===== src/rtl/apb_pkg.sv =====
// Shared types and helpers for the multi-slave APB master: FSM state encoding,
// select-width and watchdog-counter sizing functions, default watchdog limit.
package apb_pkg;

    typedef enum logic [1:0] {
        IDLE,
        SETUP,
        ACCESS,
        DERR
    } apb_state_t;

    localparam int TIMEOUT_CYCLES_DEFAULT = 255;

    // Slave-select width; a single slave still needs one bit so that index 1 decodes as an error.
    function automatic int clog2_min1(input int n);
        return (n <= 1) ? 1 : $clog2(n);
    endfunction

    function automatic int cnt_width(input int limit);
        int w;
        w = clog2_min1(limit + 1);
        if (w < 8) begin
            w = 8;
        end else if (w > 16) begin
            w = 16;
        end
        return w;
    endfunction

endpackage


===== src/rtl/apb_multi_slave_master_if.sv =====
// Host request port plus APB bus bundle; the master modport is the bus-engine view,
// the slave modport is the view of whatever sits on the far side (host and peripherals).
interface apb_multi_slave_master_if #(
    parameter int ADDR_width = 8,
    parameter int DATA_width = 32,
    parameter int NUM_SLV    = 4
);
    localparam int STRB_W = DATA_width / 8;

    // host side
    logic                          start_transfer;
    logic                          rw;
    logic [ADDR_width-1:0]         addr;
    logic [DATA_width-1:0]         wdata;
    logic [STRB_W-1:0]             wstrb;
    logic [DATA_width-1:0]         rdata;
    logic                          valid;
    logic                          error;
    logic                          timeout;
    logic                          busy;

    // APB side
    logic [NUM_SLV-1:0]            P_sel;
    logic                          P_enable;
    logic                          P_write;
    logic [ADDR_width-1:0]         P_addr;
    logic [DATA_width-1:0]         P_wdata;
    logic [STRB_W-1:0]             P_strb;
    logic [NUM_SLV*DATA_width-1:0] P_rdata;
    logic [NUM_SLV-1:0]            P_ready;
    logic [NUM_SLV-1:0]            P_slverr;

    modport master (
        input  start_transfer, rw, addr, wdata, wstrb,
        input  P_rdata, P_ready, P_slverr,
        output rdata, valid, error, timeout, busy,
        output P_sel, P_enable, P_write, P_addr, P_wdata, P_strb
    );

    modport slave (
        output start_transfer, rw, addr, wdata, wstrb,
        output P_rdata, P_ready, P_slverr,
        input  rdata, valid, error, timeout, busy,
        input  P_sel, P_enable, P_write, P_addr, P_wdata, P_strb
    );

endinterface


===== src/rtl/apb_addr_decoder.sv =====
// Combinational slave decoder: the top SEL_W address bits pick one PSEL line;
// an index at or beyond NUM_SLV yields no select and raises decode_err_o.
module apb_addr_decoder
    import apb_pkg::*;
#(
    parameter int ADDR_width = 8,
    parameter int NUM_SLV    = 4,
    parameter int SEL_W      = clog2_min1(NUM_SLV)
) (
    input  logic [ADDR_width-1:0] addr_i,
    output logic [NUM_SLV-1:0]    sel_o,
    output logic [SEL_W-1:0]      idx_o,
    output logic                  decode_err_o
);

    // Only the top bits select; the reduction keeps the low bits visibly consumed.
    logic unused_addr;
    assign unused_addr = ^{1'b0, addr_i};

    assign idx_o = addr_i[ADDR_width-1 -: SEL_W];

    always_comb begin
        // NOTE: every output gets a default before the loop, so no path leaves one unassigned and no latch is inferred.
        sel_o        = '0;
        decode_err_o = 1'b1;
        for (int i = 0; i < NUM_SLV; i++) begin
            if (idx_o == SEL_W'(i)) begin
                sel_o[i]     = 1'b1;
                decode_err_o = 1'b0;
            end
        end
    end

endmodule


===== src/rtl/apb_multi_slave_master.sv =====
// APB master serving a host request port and NUM_SLV slaves (IDLE/SETUP/ACCESS/DERR).
// Define APB_TIMEOUT_EN to build the ACCESS-phase watchdog; otherwise timeout is tied low.
module apb_multi_slave_master
    import apb_pkg::*;
#(
    parameter int ADDR_width     = 8,
    parameter int DATA_width     = 32,
    parameter int NUM_SLV        = 4,
    parameter int TIMEOUT_CYCLES = TIMEOUT_CYCLES_DEFAULT
) (
    input logic                        P_clk,
    input logic                        P_reset_n,
    apb_multi_slave_master_if.master   bus
);

    localparam int SEL_W  = clog2_min1(NUM_SLV);
    localparam int STRB_W = DATA_width / 8;

    apb_state_t            state_q, state_d;
    logic                  rw_q, rw_d;
    logic [ADDR_width-1:0] addr_q, addr_d;
    logic [DATA_width-1:0] wdata_q, wdata_d;
    logic [STRB_W-1:0]     wstrb_q, wstrb_d;
    logic [NUM_SLV-1:0]    sel_q, sel_d;
    logic [SEL_W-1:0]      idx_q, idx_d;
    logic [DATA_width-1:0] rdata_q, rdata_d;
    logic                  valid_q, valid_d;
    logic                  error_q, error_d;

    logic                  accept;
    logic [NUM_SLV-1:0]    dec_sel;
    logic [SEL_W-1:0]      dec_idx;
    logic                  dec_err;
    logic                  slv_ready;
    logic                  slv_err;
    logic [DATA_width-1:0] slv_rdata;

    // A request is only looked at in IDLE, which includes the valid cycle (back-to-back).
    assign accept = (state_q == IDLE) && bus.start_transfer;
    assign addr_d = accept ? bus.addr : addr_q;

    apb_addr_decoder #(
        .ADDR_width (ADDR_width),
        .NUM_SLV    (NUM_SLV),
        .SEL_W      (SEL_W)
    ) u_dec (
        .addr_i       (addr_d),
        .sel_o        (dec_sel),
        .idx_o        (dec_idx),
        .decode_err_o (dec_err)
    );

    always_comb begin
        slv_ready = 1'b0;
        slv_err   = 1'b0;
        slv_rdata = '0;
        for (int i = 0; i < NUM_SLV; i++) begin
            if (idx_q == SEL_W'(i)) begin
                slv_ready = bus.P_ready[i];
                slv_err   = bus.P_slverr[i];
                slv_rdata = bus.P_rdata[i*DATA_width +: DATA_width];
            end
        end
    end

`ifdef APB_TIMEOUT_EN
    localparam int CNT_W = cnt_width(TIMEOUT_CYCLES);
    localparam logic [CNT_W-1:0] CNT_LAST = CNT_W'(TIMEOUT_CYCLES - 1);

    logic [CNT_W-1:0] cnt_q, cnt_d;
    logic             timeout_q, timeout_d;

    always_comb begin
        cnt_d = cnt_q;
        if (state_q == SETUP) begin
            cnt_d = '0;
        end else if (state_q == ACCESS) begin
            cnt_d = cnt_q + 1'b1;
        end
    end
`else
    localparam int unused_timeout_cycles = TIMEOUT_CYCLES;
`endif

    always_comb begin
        state_d = state_q;
        rw_d    = accept ? bus.rw    : rw_q;
        wdata_d = accept ? bus.wdata : wdata_q;
        wstrb_d = accept ? bus.wstrb : wstrb_q;
        sel_d   = accept ? dec_sel   : sel_q;
        idx_d   = accept ? dec_idx   : idx_q;
        rdata_d = rdata_q;
        valid_d = 1'b0;
        error_d = 1'b0;
`ifdef APB_TIMEOUT_EN
        timeout_d = 1'b0;
`endif

        unique case (state_q)
            IDLE: begin
                if (accept) begin
                    state_d = dec_err ? DERR : SETUP;
                end
            end
            SETUP: begin
                state_d = ACCESS;
            end
            ACCESS: begin
                if (slv_ready) begin
                    state_d = IDLE;
                    valid_d = 1'b1;
                    error_d = slv_err;
                    if (!rw_q) begin
                        rdata_d = slv_rdata;
                    end
                end
`ifdef APB_TIMEOUT_EN
                // A ready on the limit cycle takes the branch above and completes normally.
                else if (cnt_q == CNT_LAST) begin
                    state_d   = IDLE;
                    valid_d   = 1'b1;
                    error_d   = 1'b1;
                    timeout_d = 1'b1;
                end
`endif
            end
            DERR: begin
                state_d = IDLE;
                valid_d = 1'b1;
                error_d = 1'b1;
            end
            default: begin
                state_d = IDLE;
            end
        endcase
    end

    always_ff @(posedge P_clk) begin
        // NOTE: state updates use non-blocking assignments so every register samples the pre-edge values.
        if (!P_reset_n) begin
            // NOTE: the captured request and rdata are reset too, since they drive outputs that must read 0 after reset.
            state_q <= IDLE;
            rw_q    <= 1'b0;
            addr_q  <= '0;
            wdata_q <= '0;
            wstrb_q <= '0;
            sel_q   <= '0;
            idx_q   <= '0;
            rdata_q <= '0;
            valid_q <= 1'b0;
            error_q <= 1'b0;
        end else begin
            state_q <= state_d;
            rw_q    <= rw_d;
            addr_q  <= addr_d;
            wdata_q <= wdata_d;
            wstrb_q <= wstrb_d;
            sel_q   <= sel_d;
            idx_q   <= idx_d;
            rdata_q <= rdata_d;
            valid_q <= valid_d;
            error_q <= error_d;
        end
    end

`ifdef APB_TIMEOUT_EN
    always_ff @(posedge P_clk) begin
        if (!P_reset_n) begin
            cnt_q     <= '0;
            timeout_q <= 1'b0;
        end else begin
            cnt_q     <= cnt_d;
            timeout_q <= timeout_d;
        end
    end

    assign bus.timeout = timeout_q;
`else
    assign bus.timeout = 1'b0;
`endif

    assign bus.busy     = (state_q != IDLE);
    assign bus.P_sel    = (state_q == SETUP || state_q == ACCESS) ? sel_q : '0;
    assign bus.P_enable = (state_q == ACCESS);
    assign bus.P_write  = rw_q;
    assign bus.P_addr   = addr_q;
    assign bus.P_wdata  = wdata_q;
    assign bus.P_strb   = rw_q ? wstrb_q : '0;
    assign bus.rdata    = rdata_q;
    assign bus.valid    = valid_q;
    assign bus.error    = error_q;

endmodule


===== src/flat_wrapper.sv =====
// flat-port wrapper written by rule: the top's interface ports become plain ports
module apb_multi_slave_master_flat import apb_pkg::*;
#(
    parameter int ADDR_width     = 8,
    parameter int DATA_width     = 32,
    parameter int NUM_SLV        = 4,
    parameter int TIMEOUT_CYCLES = TIMEOUT_CYCLES_DEFAULT
)
  (P_clk, P_reset_n, bus_start_transfer, bus_rw, bus_addr, bus_wdata, bus_wstrb, bus_P_rdata, bus_P_ready, bus_P_slverr, bus_rdata, bus_valid, bus_error, bus_timeout, bus_busy, bus_P_sel, bus_P_enable, bus_P_write, bus_P_addr, bus_P_wdata, bus_P_strb);
  apb_multi_slave_master_if #(.ADDR_width(ADDR_width), .DATA_width(DATA_width), .NUM_SLV(NUM_SLV)) bus_i ();
  input logic P_clk;
  input logic P_reset_n;
  input wire logic [$bits(bus_i.start_transfer)-1:0] bus_start_transfer;
  input wire logic [$bits(bus_i.rw)-1:0] bus_rw;
  input wire logic [$bits(bus_i.addr)-1:0] bus_addr;
  input wire logic [$bits(bus_i.wdata)-1:0] bus_wdata;
  input wire logic [$bits(bus_i.wstrb)-1:0] bus_wstrb;
  input wire logic [$bits(bus_i.P_rdata)-1:0] bus_P_rdata;
  input wire logic [$bits(bus_i.P_ready)-1:0] bus_P_ready;
  input wire logic [$bits(bus_i.P_slverr)-1:0] bus_P_slverr;
  output wire logic [$bits(bus_i.rdata)-1:0] bus_rdata;
  output wire logic [$bits(bus_i.valid)-1:0] bus_valid;
  output wire logic [$bits(bus_i.error)-1:0] bus_error;
  output wire logic [$bits(bus_i.timeout)-1:0] bus_timeout;
  output wire logic [$bits(bus_i.busy)-1:0] bus_busy;
  output wire logic [$bits(bus_i.P_sel)-1:0] bus_P_sel;
  output wire logic [$bits(bus_i.P_enable)-1:0] bus_P_enable;
  output wire logic [$bits(bus_i.P_write)-1:0] bus_P_write;
  output wire logic [$bits(bus_i.P_addr)-1:0] bus_P_addr;
  output wire logic [$bits(bus_i.P_wdata)-1:0] bus_P_wdata;
  output wire logic [$bits(bus_i.P_strb)-1:0] bus_P_strb;
  assign bus_i.start_transfer = bus_start_transfer;
  assign bus_i.rw = bus_rw;
  assign bus_i.addr = bus_addr;
  assign bus_i.wdata = bus_wdata;
  assign bus_i.wstrb = bus_wstrb;
  assign bus_i.P_rdata = bus_P_rdata;
  assign bus_i.P_ready = bus_P_ready;
  assign bus_i.P_slverr = bus_P_slverr;
  assign bus_rdata = bus_i.rdata;
  assign bus_valid = bus_i.valid;
  assign bus_error = bus_i.error;
  assign bus_timeout = bus_i.timeout;
  assign bus_busy = bus_i.busy;
  assign bus_P_sel = bus_i.P_sel;
  assign bus_P_enable = bus_i.P_enable;
  assign bus_P_write = bus_i.P_write;
  assign bus_P_addr = bus_i.P_addr;
  assign bus_P_wdata = bus_i.P_wdata;
  assign bus_P_strb = bus_i.P_strb;
  apb_multi_slave_master #(.ADDR_width(ADDR_width), .DATA_width(DATA_width), .NUM_SLV(NUM_SLV), .TIMEOUT_CYCLES(TIMEOUT_CYCLES)) u_core (.P_clk(P_clk), .P_reset_n(P_reset_n), .bus(bus_i));
endmodule

===== config.mk =====
export PLATFORM = ihp-sg13g2
export DESIGN_NAME = apb_multi_slave_master_flat
export DESIGN_NICKNAME = d
export VERILOG_FILES = /design/src/rtl/apb_pkg.sv /design/src/rtl/apb_multi_slave_master_if.sv /design/src/rtl/apb_addr_decoder.sv /design/src/rtl/apb_multi_slave_master.sv /design/src/flat_wrapper.sv
export SDC_FILE = /design/constraint.sdc
export NUM_CORES = 1
export LEC_CHECK = 0
export BUFFER_PORTS_ARGS = -buffer_cell sg13g2_buf_2
export CAP_MARGIN = 25
export CORE_MARGIN = 22
export CORE_UTILIZATION = 25
export CTS_CLUSTER_DIAMETER = 200
export DETAILED_ROUTE_END_ITERATION = 16
export GPL_TIMING_DRIVEN = 0
export HOLD_SLACK_MARGIN = 0.08
export SYNTH_ARGS = -nofsm -noshare
export SYNTH_HDL_FRONTEND = slang
export SYNTH_HIERARCHICAL = 1
export SYNTH_SLANG_ARGS = --single-unit

===== constraint.sdc =====
create_clock -name P_clk -period 1.6 [get_ports P_clk]
set_clock_uncertainty 0.05 [all_clocks]
set_input_delay 0.08 -clock P_clk [delete_from_list [all_inputs] [get_ports P_clk]]
set_output_delay 0.08 -clock P_clk [all_outputs]
set_load 0.02 [all_outputs]

==> Word level (Yosys, flattened, before mapping) <==
Index checks and enable logic that the tools add are counted.
{ "totals": {"register_bits": 87, "inputBits": 184, "elab_cells": 62} }
{ "op_classes": {"eq_ne": 11, "mux": 31, "n_bitwise": 1, "reduce_logical": 8} }
{ "op_table": {"columns": ["op", "count"], "rows": [
  ["32-bit two-way mux", 4],
  ["1-bit two-way mux", 18],
  ["2-bit == test (second input constant)", 6],
  ["4-bit two-way mux", 2],
  ["8-bit two-way mux", 1],
  ["2-bit one-hot mux with 4 select lines", 1],
  ["2-bit by 1-bit == test with 1-bit output (second input constant)", 3],
  ["2-bit logical NOT", 3],
  ["2-bit two-way mux", 3],
  ["2-bit by 1-bit inequality test with 1-bit output (second input constant)", 2],
  ["1-bit one-hot mux with 2 select lines", 2],
  ["3-bit AND reduction", 1],
  ["2-bit AND reduction", 1],
  ["2-bit nonzero test", 1],
  ["1-bit logical AND", 1],
  ["1-bit logical OR", 1],
  ["1-bit inverter", 1]
]} }

==> Depth between registers and ports, before layout <==
Gate-level depths: netlist (run 1).
{ "depth": {"ltp_word": 11, "mapped_depth": 9, "depth_no_buf": 6} }

==> By module <==
Netlist (run 1), hierarchy kept.
{ "modules_own_cells": {"columns": ["mod", "n_inst", "cells_each", "area_each_um2", "seq_area_each_um2"], "rows": [
  ["apb_multi_slave_master", 1, 427, 8360.8, 4262.0],
  ["apb_addr_decoder", 1, 8, 63.5, 0.0]
]} }

==> Worst setup path after synthesis (run 1) <==
Ideal clock, no wire load.
{ "synth_path": {"path_type": "reg-to-reg", "from": "reg u_core.state_q[1]", "to": "reg u_core.sel_q[1]", "setup_ns": 0.126, "arrival_ns": 1.028, "t_required_ns": 1.424, "path_slack_ns": 0.396, "stages_incl_launch_ff": 10, "period_less_slack_ns": 1.204, "cell_sequence": "dfrbpq_1 > nor2_1 > buf_2 > nand2_1 > buf_4 > buf_4 > mux2_1 > nor2b_1 > nand3_1 > a21oi_1"} }
{ "synth_via": {"elab_chain_len": 5} }
{ "synth_lines": {"columns": ["item", "line", "text"], "rows": [
  ["start, declared", "apb_multi_slave_master.sv:19", "apb_state_t state_q, state_d;"],
  ["start signal, assigned", "apb_multi_slave_master.sv:153", "state_q <= state_d;"],
  ["2-bit logical NOT", "apb_multi_slave_master.sv:39", "assign accept = (state_q == IDLE) && bus.start_transfer;"],
  ["1-bit logical AND", "apb_multi_slave_master.sv:39", null],
  ["8-bit two-way mux", "apb_multi_slave_master.sv:40", "assign addr_d = accept ? bus.addr : addr_q;"],
  ["net u_core.addr_d[6]", "apb_multi_slave_master.sv:21", "logic [ADDR_width-1:0] addr_q, addr_d;"],
  ["2-bit by 1-bit == test with 1-bit output", "apb_addr_decoder.sv:27", "if (idx_o == SEL_W'(i)) begin"],
  ["1-bit two-way mux", "apb_addr_decoder.sv:27", null],
  ["net u_core.dec_sel[1]", "apb_multi_slave_master.sv:31", "logic [NUM_SLV-1:0] dec_sel;"],
  ["end signal, assigned", "apb_multi_slave_master.sv:158", "sel_q <= sel_d;"],
  ["end, declared", "apb_multi_slave_master.sv:24", "logic [NUM_SLV-1:0] sel_q, sel_d;"]
]} }
The timed path passes the listed nets, and every way through them passes these cells.
A chain may end at the register's enable or synchronous reset.

==> Final worst setup path (run 1) <==
{ "layout_path": {"from": "reg u_core.idx_q[0]", "to": "reg u_core.rdata_q[17] (netlist: u_core/bus.rdata[17])"} }
{ "layout_via": {"elab_chain_len": 6} }
{ "layout_lines": {"columns": ["item", "line", "text"], "rows": [
  ["start, declared", "apb_multi_slave_master.sv:25", "logic [SEL_W-1:0] idx_q, idx_d;"],
  ["start signal, assigned", "apb_multi_slave_master.sv:159", "idx_q <= idx_d;"],
  ["2-bit logical NOT", "apb_multi_slave_master.sv:58", "if (idx_q == SEL_W'(i)) begin"],
  ["1-bit two-way mux (4 in series)", "apb_multi_slave_master.sv:58", null],
  ["3-bit AND reduction (no line)", null, null],
  ["end signal, assigned", "apb_multi_slave_master.sv:160", "rdata_q <= rdata_d;"],
  ["end, declared", "apb_multi_slave_master.sv:26", "logic [DATA_width-1:0] rdata_q, rdata_d;"]
]} }
Several ways; a longest one is shown, not always the timed one.

==> results_dict.tcl, run 1 <==
set metrics [dict create \
    result_of_the_run "complete, but fails checks" \
    violations "fanout limit" \
    yosysWarnings 5 \
    antenna_cell_count 0 \
    crit_fanout 8 \
    grt_pass1_vias 5106 \
    crit_path_top_delay_cell "sg13g2_mux4_1" \
    yosys.cell_types.count 22 \
    area_taken_by_multi_input_logic_gates_um2 3650 \
    metal4_wirelength_um 379 \
    initial_core_util_pct 25.3 \
    timing.critical_path.slowest_cell_delay_ps 240 \
    die_height_um 228 \
    flip_flop_and_latch_count_after_synthesis 87 \
    path_clk_slew_ps 30 \
    hold_violations 0 \
    placementRows 48 \
    die-width_um 228 \
    area_growth_from_synthesis_to_final_layout_pct 63.3 \
    worst_path_most_repeated_cell "sg13g2_buf_8" \
    coreArea_um2 33300 \
    fin_cells 924 \
    timing.setup.critical_path_class "flop to flop" \
    timing.max_slew.rel_slack_pct 82.3 \
    crit_required_ps 1720 \
    final_design_area_no_fill_um2 13800 \
    rr_startpoint "u_core/idx_q[0]" \
    ant_nets 0 \
    clockBufferDepth 2 \
    fanout_violations 1 \
    cts_sinks 87 \
    mean_routed_wirelength_per_cell_um 30.8 \
    xor_xnor_share_of_the_synthesized_area_pct 0.172 \
    timing_max_transition_violations_final 0 \
    crit_chain "buf_16 -> mux4_1 -> nand3b_1 -> buf_8 -> buf_4 -> buf_8 -> buf_1 -> nand2b_1 -> a21oi_1" \
    cap_violations 0 \
    route.metal3.wl_um 13400 \
    drt-pass1-iter-count 4 \
    main_combinational_cell_family_by_area_after_synthesis "simple AND/OR/NAND/NOR gates" \
    clock_period_minus_final_worst_setup_slack_ps 1460 \
    synth.area.mux_share_pct 17.3 \
    root_buffer "sg13g2_buf_8" \
    sequential_share_of_the_synthesized_area_pct 50.6 \
    worstRegToRegCells 9 \
    power_per_cell_area_nw_per_um2 464 \
    groute.usage.overall_pct 7.21 \
    synth_simple_gate_area_share_pct 17.6 \
    cts_tree "done" \
    regToRegSetupSlack_ps 140 \
    syn_avg_cell_area_um2 19.4 \
    cts-buffers-inserted 17 \
    commonest_cells_after_routing_fill_and_taps_aside "283 x sg13g2_buf_2, 87 x sg13g2_dfrbpq_1, 87 x sg13g2_tiehi, 77 x sg13g2_nand2_1, 75 x sg13g2_a21oi_1" \
    post_synth_inst_count 435 \
    grt.overflow.total 0 \
    min-delay-path-class "input pin to flop" \
    worstHoldStart "bus_P_rdata[38]" \
    global_route_wire_length_before_repair_um 40600 \
    wl_um 28400 \
    fmaxAchievable_ghz 0.687 \
    final_common_cell "sg13g2_buf_2" \
    final.period_utilization_pct 91.0 \
    detail_route.drc_violations 0 \
    grt_start_max_net_pins 17 \
    detail_route.wirelength.metal2_um 14700 \
    fraction_of_the_mapped_netlist_area_in_compound_gates_pct 8.25 \
    setup-tns-final_ps 0 \
    fin_total_pwr_w 0.00638 \
    die_area_um2 51800 \
    grt_antenna_before_repair 0 \
    vdd_drop_max_mv 9.32 \
    place_inst 825 \
    detail_route.vias_per_cell 5.08 \
    unrepaired_setup_endpoints_after_global_routing "no" \
    syn-cell-area_um2 8420 \
    drive_gt1_share_pct 33.9 \
    utilization_pct 41.3 \
    worst_setup_path_end_kind "flop" \
    r2r-end "u_core/bus.rdata[17]" \
    detailedPlacementHpwl_um 22800 \
    finish.net_count 1101 \
    place_congestion 0.614 \
    tapCellCount 0 \
    cp-start-kind "flop" \
    tightestPinTransition_ps 443 \
    clk_latency_ps 300 \
    hold_crit_endpoint "u_core/bus.rdata[6]" \
    vias 4691 \
    numPortBuffers 267 \
    top_level_ports 270 \
    worstPathArrival_ps 1570 \
    cts-htree-levels 4 \
    report.final.setup_viol 0 \
    power.leakage_nw 1320 \
    fill_cells 2057 \
    hold_path_depth 4 \
    regArea_um2 4260 \
    placement.cell_area_um2 11700 \
    number_of_drc_violations_after_detailed_routing_iteration_0 189 \
]
-- flip-flops by register name, indices dropped and copies added (netlist names) --
signal,flops
u_core/bus.valid,1
u_core/idx_q,2
u_core/bus.rdata,32
u_core/wstrb_q,4
u_core/bus.error,1
u_core/bus.P_write,1
u_core/bus.P_wdata,32
u_core/sel_q,4
u_core/bus.P_addr,8
u_core/state_q,2
-- timing repair --
item,4_1_cts,5_1_grt
hold buffers,73,0
endpoints found under the setup margin,26,30
pin swaps,0,0
setup buffers,0,0
resized for setup,4,7
hold endpoints to repair,58,0
-- power breakdown --
group | total (W) | switching, W | internal, W
Sequential | 0.00315 | 0.0000427 | 0.00311
Combinational | 0.000989 | 0.000448 | 0.000541
Clock | 0.00224 | 0.000728 | 0.00151
Total | 0.00638 | 0.00122 | 0.00516
-- stage by stage --
stage          setup slack [ps]  hold slack, ps
6_report                    144            95.6
3_5_place_dp               -151             207
3_3_place_gp                185             205
4_1_cts                    3.09            80.5
2_1_floorplan               396             139
5_1_grt                    1.47            83.5
-- cell families (layout without fill, tap and decap cells) --
kind of cell	after synthesis	count (layout)
AO/OA/AOI/OAI	76	76
XOR/XNOR	1	1
buffers and inverters	46	449
flip-flops	87	87
multiplexers	43	43
other	3	89
AND/OR/NAND/NOR	179	179
-- cells in the mapped netlist --
library cell | count | share of area, %
sg13g2_a21oi_1 | 75 | 8.1
sg13g2_nor2_1 | 4 | 0.34
sg13g2_a221oi_1 | 1 | 0.17
sg13g2_nand2_1 | 77 | 6.6
sg13g2_xor2_1 | 1 | 0.17
sg13g2_buf_4 | 6 | 1.0
sg13g2_tielo | 2 | 0.17
sg13g2_buf_16 | 1 | 0.54
sg13g2_mux2_1 | 9 | 1.9
sg13g2_nand3_1 | 43 | 4.6
sg13g2_mux4_1 | 34 | 15
sg13g2_or2_1 | 1 | 0.11
sg13g2_tiehi | 1 | 0.086
sg13g2_dfrbpq_1 | 87 | 51
sg13g2_nor2b_1 | 4 | 0.43
sg13g2_inv_1 | 2 | 0.13
sg13g2_nand3b_1 | 1 | 0.15
sg13g2_buf_2 | 8 | 0.86
sg13g2_buf_1 | 25 | 2.2
sg13g2_nand2b_1 | 31 | 3.3
sg13g2_buf_8 | 4 | 1.1
sg13g2_and2_1 | 18 | 1.9
-- layout make-up --
class / count / share of cell area [%]
plain buffers: 44 / 3.50
tie cells: 89 / 4.70
inverters: 2 / 0.0792
clock inverters: 9 / 0.356
flip-flops and latches: 87 / 31.0
multi-input cells: 299 / 26.5
repair buffers: 377 / 28.4
clock buffers: 17 / 5.45
-- worst max-delay path by stage --
stage / from / end / slack, ps / depth (start not counted)
finish: u_core/idx_q[0] / u_core/bus.rdata[17] / 140 / 9
global route: u_core/state_q[1] / u_core/sel_q[0] / 1 / 10
CTS: u_core/idx_q[0] / u_core/bus.rdata[7] / 3 / 9
detailed placement: u_core/idx_q[0] / u_core/bus.rdata[27] / -150 / 9
global placement: u_core/state_q[1] / u_core/sel_q[1] / 190 / 9
floorplan: u_core/state_q[1] / u_core/sel_q[1] / 400 / 9
-- per-layer routing --
layer | share of wire [%] | up-vias | GRT usage [%]
Metal1 | - | 2508 | -
Metal2 | 52 | 2135 | 17.2
Metal3 | 47 | 48 | 12.1
Metal4 | 1.3 | 0 | 0.0257
Metal5 | 0 | - | 0
-- worst max-delay path: cells and delay by family, from the launching register on --
kind	cells	cell delay (ps)
flip-flops	1	200
multiplexers	1	240
AO/OA/AOI/OAI	1	70
AND/OR/NAND/NOR	2	250
buffers and inverters	5	520
No activity file was read; power rests on OpenSTA's default activity.
==> run 2: changes to the inputs <==
==> constraint.sdc (replaced) <==
create_clock -name P_clk -period 1.6 [get_ports P_clk]
set_clock_uncertainty 0.05 [all_clocks]
set_input_delay 0.16 -clock P_clk [delete_from_list [all_inputs] [get_ports P_clk]]
set_output_delay 0.16 -clock P_clk [all_outputs]
set_load 0.02 [all_outputs]
==> run 2 against run 1 <==
Against the previous run: hold slack gained 32 ps; the run still ends with fanout limit unresolved; global-route usage down 0.19 points; non-clock buffer count shrank 29; critical endpoint unchanged; total power down 0.93%; clock-buffer cell count unchanged; final cell count is 3.1% lower; critical path type unchanged; combinational power fell by 5.5%; cell area down 3.4%; sequential power barely moved.
==> results_dict.tcl, run 2 (synthesized netlist as in run 1, its figures left out) <==
set metrics [dict create \
    result_of_the_run "complete, but fails checks" \
    violations "fanout limit" \
    mean_routed_wirelength_per_cell_um 30.9 \
    report.final.setup_viol 0 \
    final.period_utilization_pct 91.0 \
    die_area_um2 51800 \
    clock_period_minus_final_worst_setup_slack_ps 1460 \
    place_worst_setup_slack_ps -151 \
    worstRegToRegCells 9 \
    area_growth_from_synthesis_to_final_layout_pct 57.6 \
    tightestPinTransition_ps 442 \
    power.leakage_nw 1340 \
    unrepaired_setup_endpoints_after_global_routing "no" \
    groute.layer.metal4.usage_pct 0 \
    power_per_cell_area_nw_per_um2 476 \
    crit_fanout 8 \
    grt_pass1_vias 4988 \
    worstHoldStart "P_reset_n" \
    place_congestion 0.614 \
    fmaxAchievable_ghz 0.687 \
    antenna_cell_count 0 \
    place_inst 825 \
    numPortBuffers 267 \
    fill_cells 2095 \
    detail_route.wirelength.metal2_um 14200 \
    route.metal3.wl_um 13200 \
    metal4_wirelength_um 244 \
    r2r-end "u_core/bus.rdata[17]" \
    final_design_area_no_fill_um2 13300 \
    drt-pass1-iter-count 4 \
    vias 4516 \
    groute.layer.metal2.usage_pct 16.5 \
    cp-start-kind "flop" \
    detail_route.drc_violations 0 \
    placement.cell_area_um2 11700 \
    gr-usage-metal3_pct 12.0 \
    path_clk_slew_ps 30 \
    timing_max_transition_violations_final 0 \
    root_buffer "sg13g2_buf_8" \
    grt.busiest_layer "Metal2" \
    worst_setup_path_end_kind "flop" \
    die_height_um 228 \
    timing.max_slew.rel_slack_pct 82.4 \
    cts-buffers-inserted 17 \
    grt.overflow.total 0 \
    placementRows 48 \
    cap_violations 0 \
    min-delay-path-class "input pin to flop" \
    cts.repair_timing.setup_buffer_count 0 \
    setup-tns-final_ps 0 \
    crit_required_ps 1720 \
    commonest_cells_after_routing_fill_and_taps_aside "283 x sg13g2_buf_2, 87 x sg13g2_dfrbpq_1, 87 x sg13g2_tiehi, 77 x sg13g2_nand2_1, 75 x sg13g2_a21oi_1" \
    die-width_um 228 \
    regToRegSetupSlack_ps 140 \
    groute.usage.overall_pct 7.02 \
    clockBufferDepth 2 \
    number_of_drc_violations_after_detailed_routing_iteration_0 156 \
    fin_cells 895 \
    tapCellCount 0 \
    fanout_violations 1 \
    cts-htree-levels 4 \
    coreArea_um2 33300 \
    worst_setup_path_startpoint "u_core/idx_q[0]" \
    rr_startpoint "u_core/idx_q[0]" \
    hold_path_depth 4 \
    postLayoutSetupSlackWorst_ps 144 \
    grt_antenna_before_repair 0 \
    initial_core_util_pct 25.3 \
    vdd_drop_max_mv 9.31 \
    fin_total_pwr_w 0.00632 \
    timing.setup.critical_path_class "flop to flop" \
    cts_sinks 87 \
    hold_crit_endpoint "u_core/idx_q[0]" \
    finish.net_count 1072 \
    cts_tree "done" \
    ant_nets 0 \
    worstPathArrival_ps 1570 \
    hold_violations 0 \
    top_level_ports 270 \
    drive_gt1_share_pct 35.0 \
    wl_um 27600 \
    clk_latency_ps 300 \
    global_route_wire_length_before_repair_um 39500 \
    detailedPlacementHpwl_um 22800 \
    detail_route.vias_per_cell 5.05 \
    grt_start_max_net_pins 17 \
    final_common_cell "sg13g2_buf_2" \
]
-- run 2: critical path, cell delays in order (launching register included) --
cell,delay [ps]
sg13g2_dfrbpq_1,200
sg13g2_buf_16,100
sg13g2_mux4_1,240
sg13g2_nand3b_1,140
sg13g2_buf_8,110
sg13g2_buf_4,110
sg13g2_buf_8,90
sg13g2_buf_1,120
sg13g2_nand2b_1,110
sg13g2_a21oi_1,70
-- run 2: worst max-delay path by stage --
stage / end / cells past startpoint
2_1_floorplan: u_core/sel_q[1] / 9
3_3_place_gp: u_core/sel_q[1] / 9
3_5_place_dp: u_core/bus.rdata[27] / 9
4_1_cts: u_core/bus.rdata[7] / 9
5_1_grt: u_core/sel_q[0] / 10
6_report: u_core/bus.rdata[17] / 9
-- run 2: report_power, final --
group / internal, W / switching (W) / total [W]
clock: 0.00151 / 0.000722 / 0.00224
sequential: 0.00311 / 0.0000427 / 0.00315
combinational: 0.000497 / 0.000438 / 0.000935
-- run 2: metrics by stage --
step	utilization (%)	hold WS [ps]
final	39.9	127
after global routing	39.9	114
after CTS	39.9	104
after detailed placement	35.3	239
after global placement	34.5	236
after floorplan	-	219
-- run 2: cell type report --
cell class	instances	area, um^2	area share [%]
buffer	44	481	3.62
clock buffer	17	749	5.64
clock inverter	9	49.0	0.369
inverter	2	10.9	0.0820
multi-input combinational	299	3650	27.5
sequential	87	4260	32.1
tie	89	646	4.86
timing repair buffer	348	3430	25.8
-- run 2: timing repair --
| item | 4_1_cts | 5_1_grt |
|---|---|---|
| setup endpoints to repair | 27 | 29 |
| endpoints found under the hold margin | 43 | 0 |
| resized for setup | 5 | 6 |
| hold buffers | 44 | 0 |
| pin swaps | 0 | 0 |
-- run 2: metal layers --
metal	vias up	part of all wire, %
Metal4	0	0.88
Metal3	43	48
Metal5	-	0
Metal1	2447	-
Metal2	2026	51
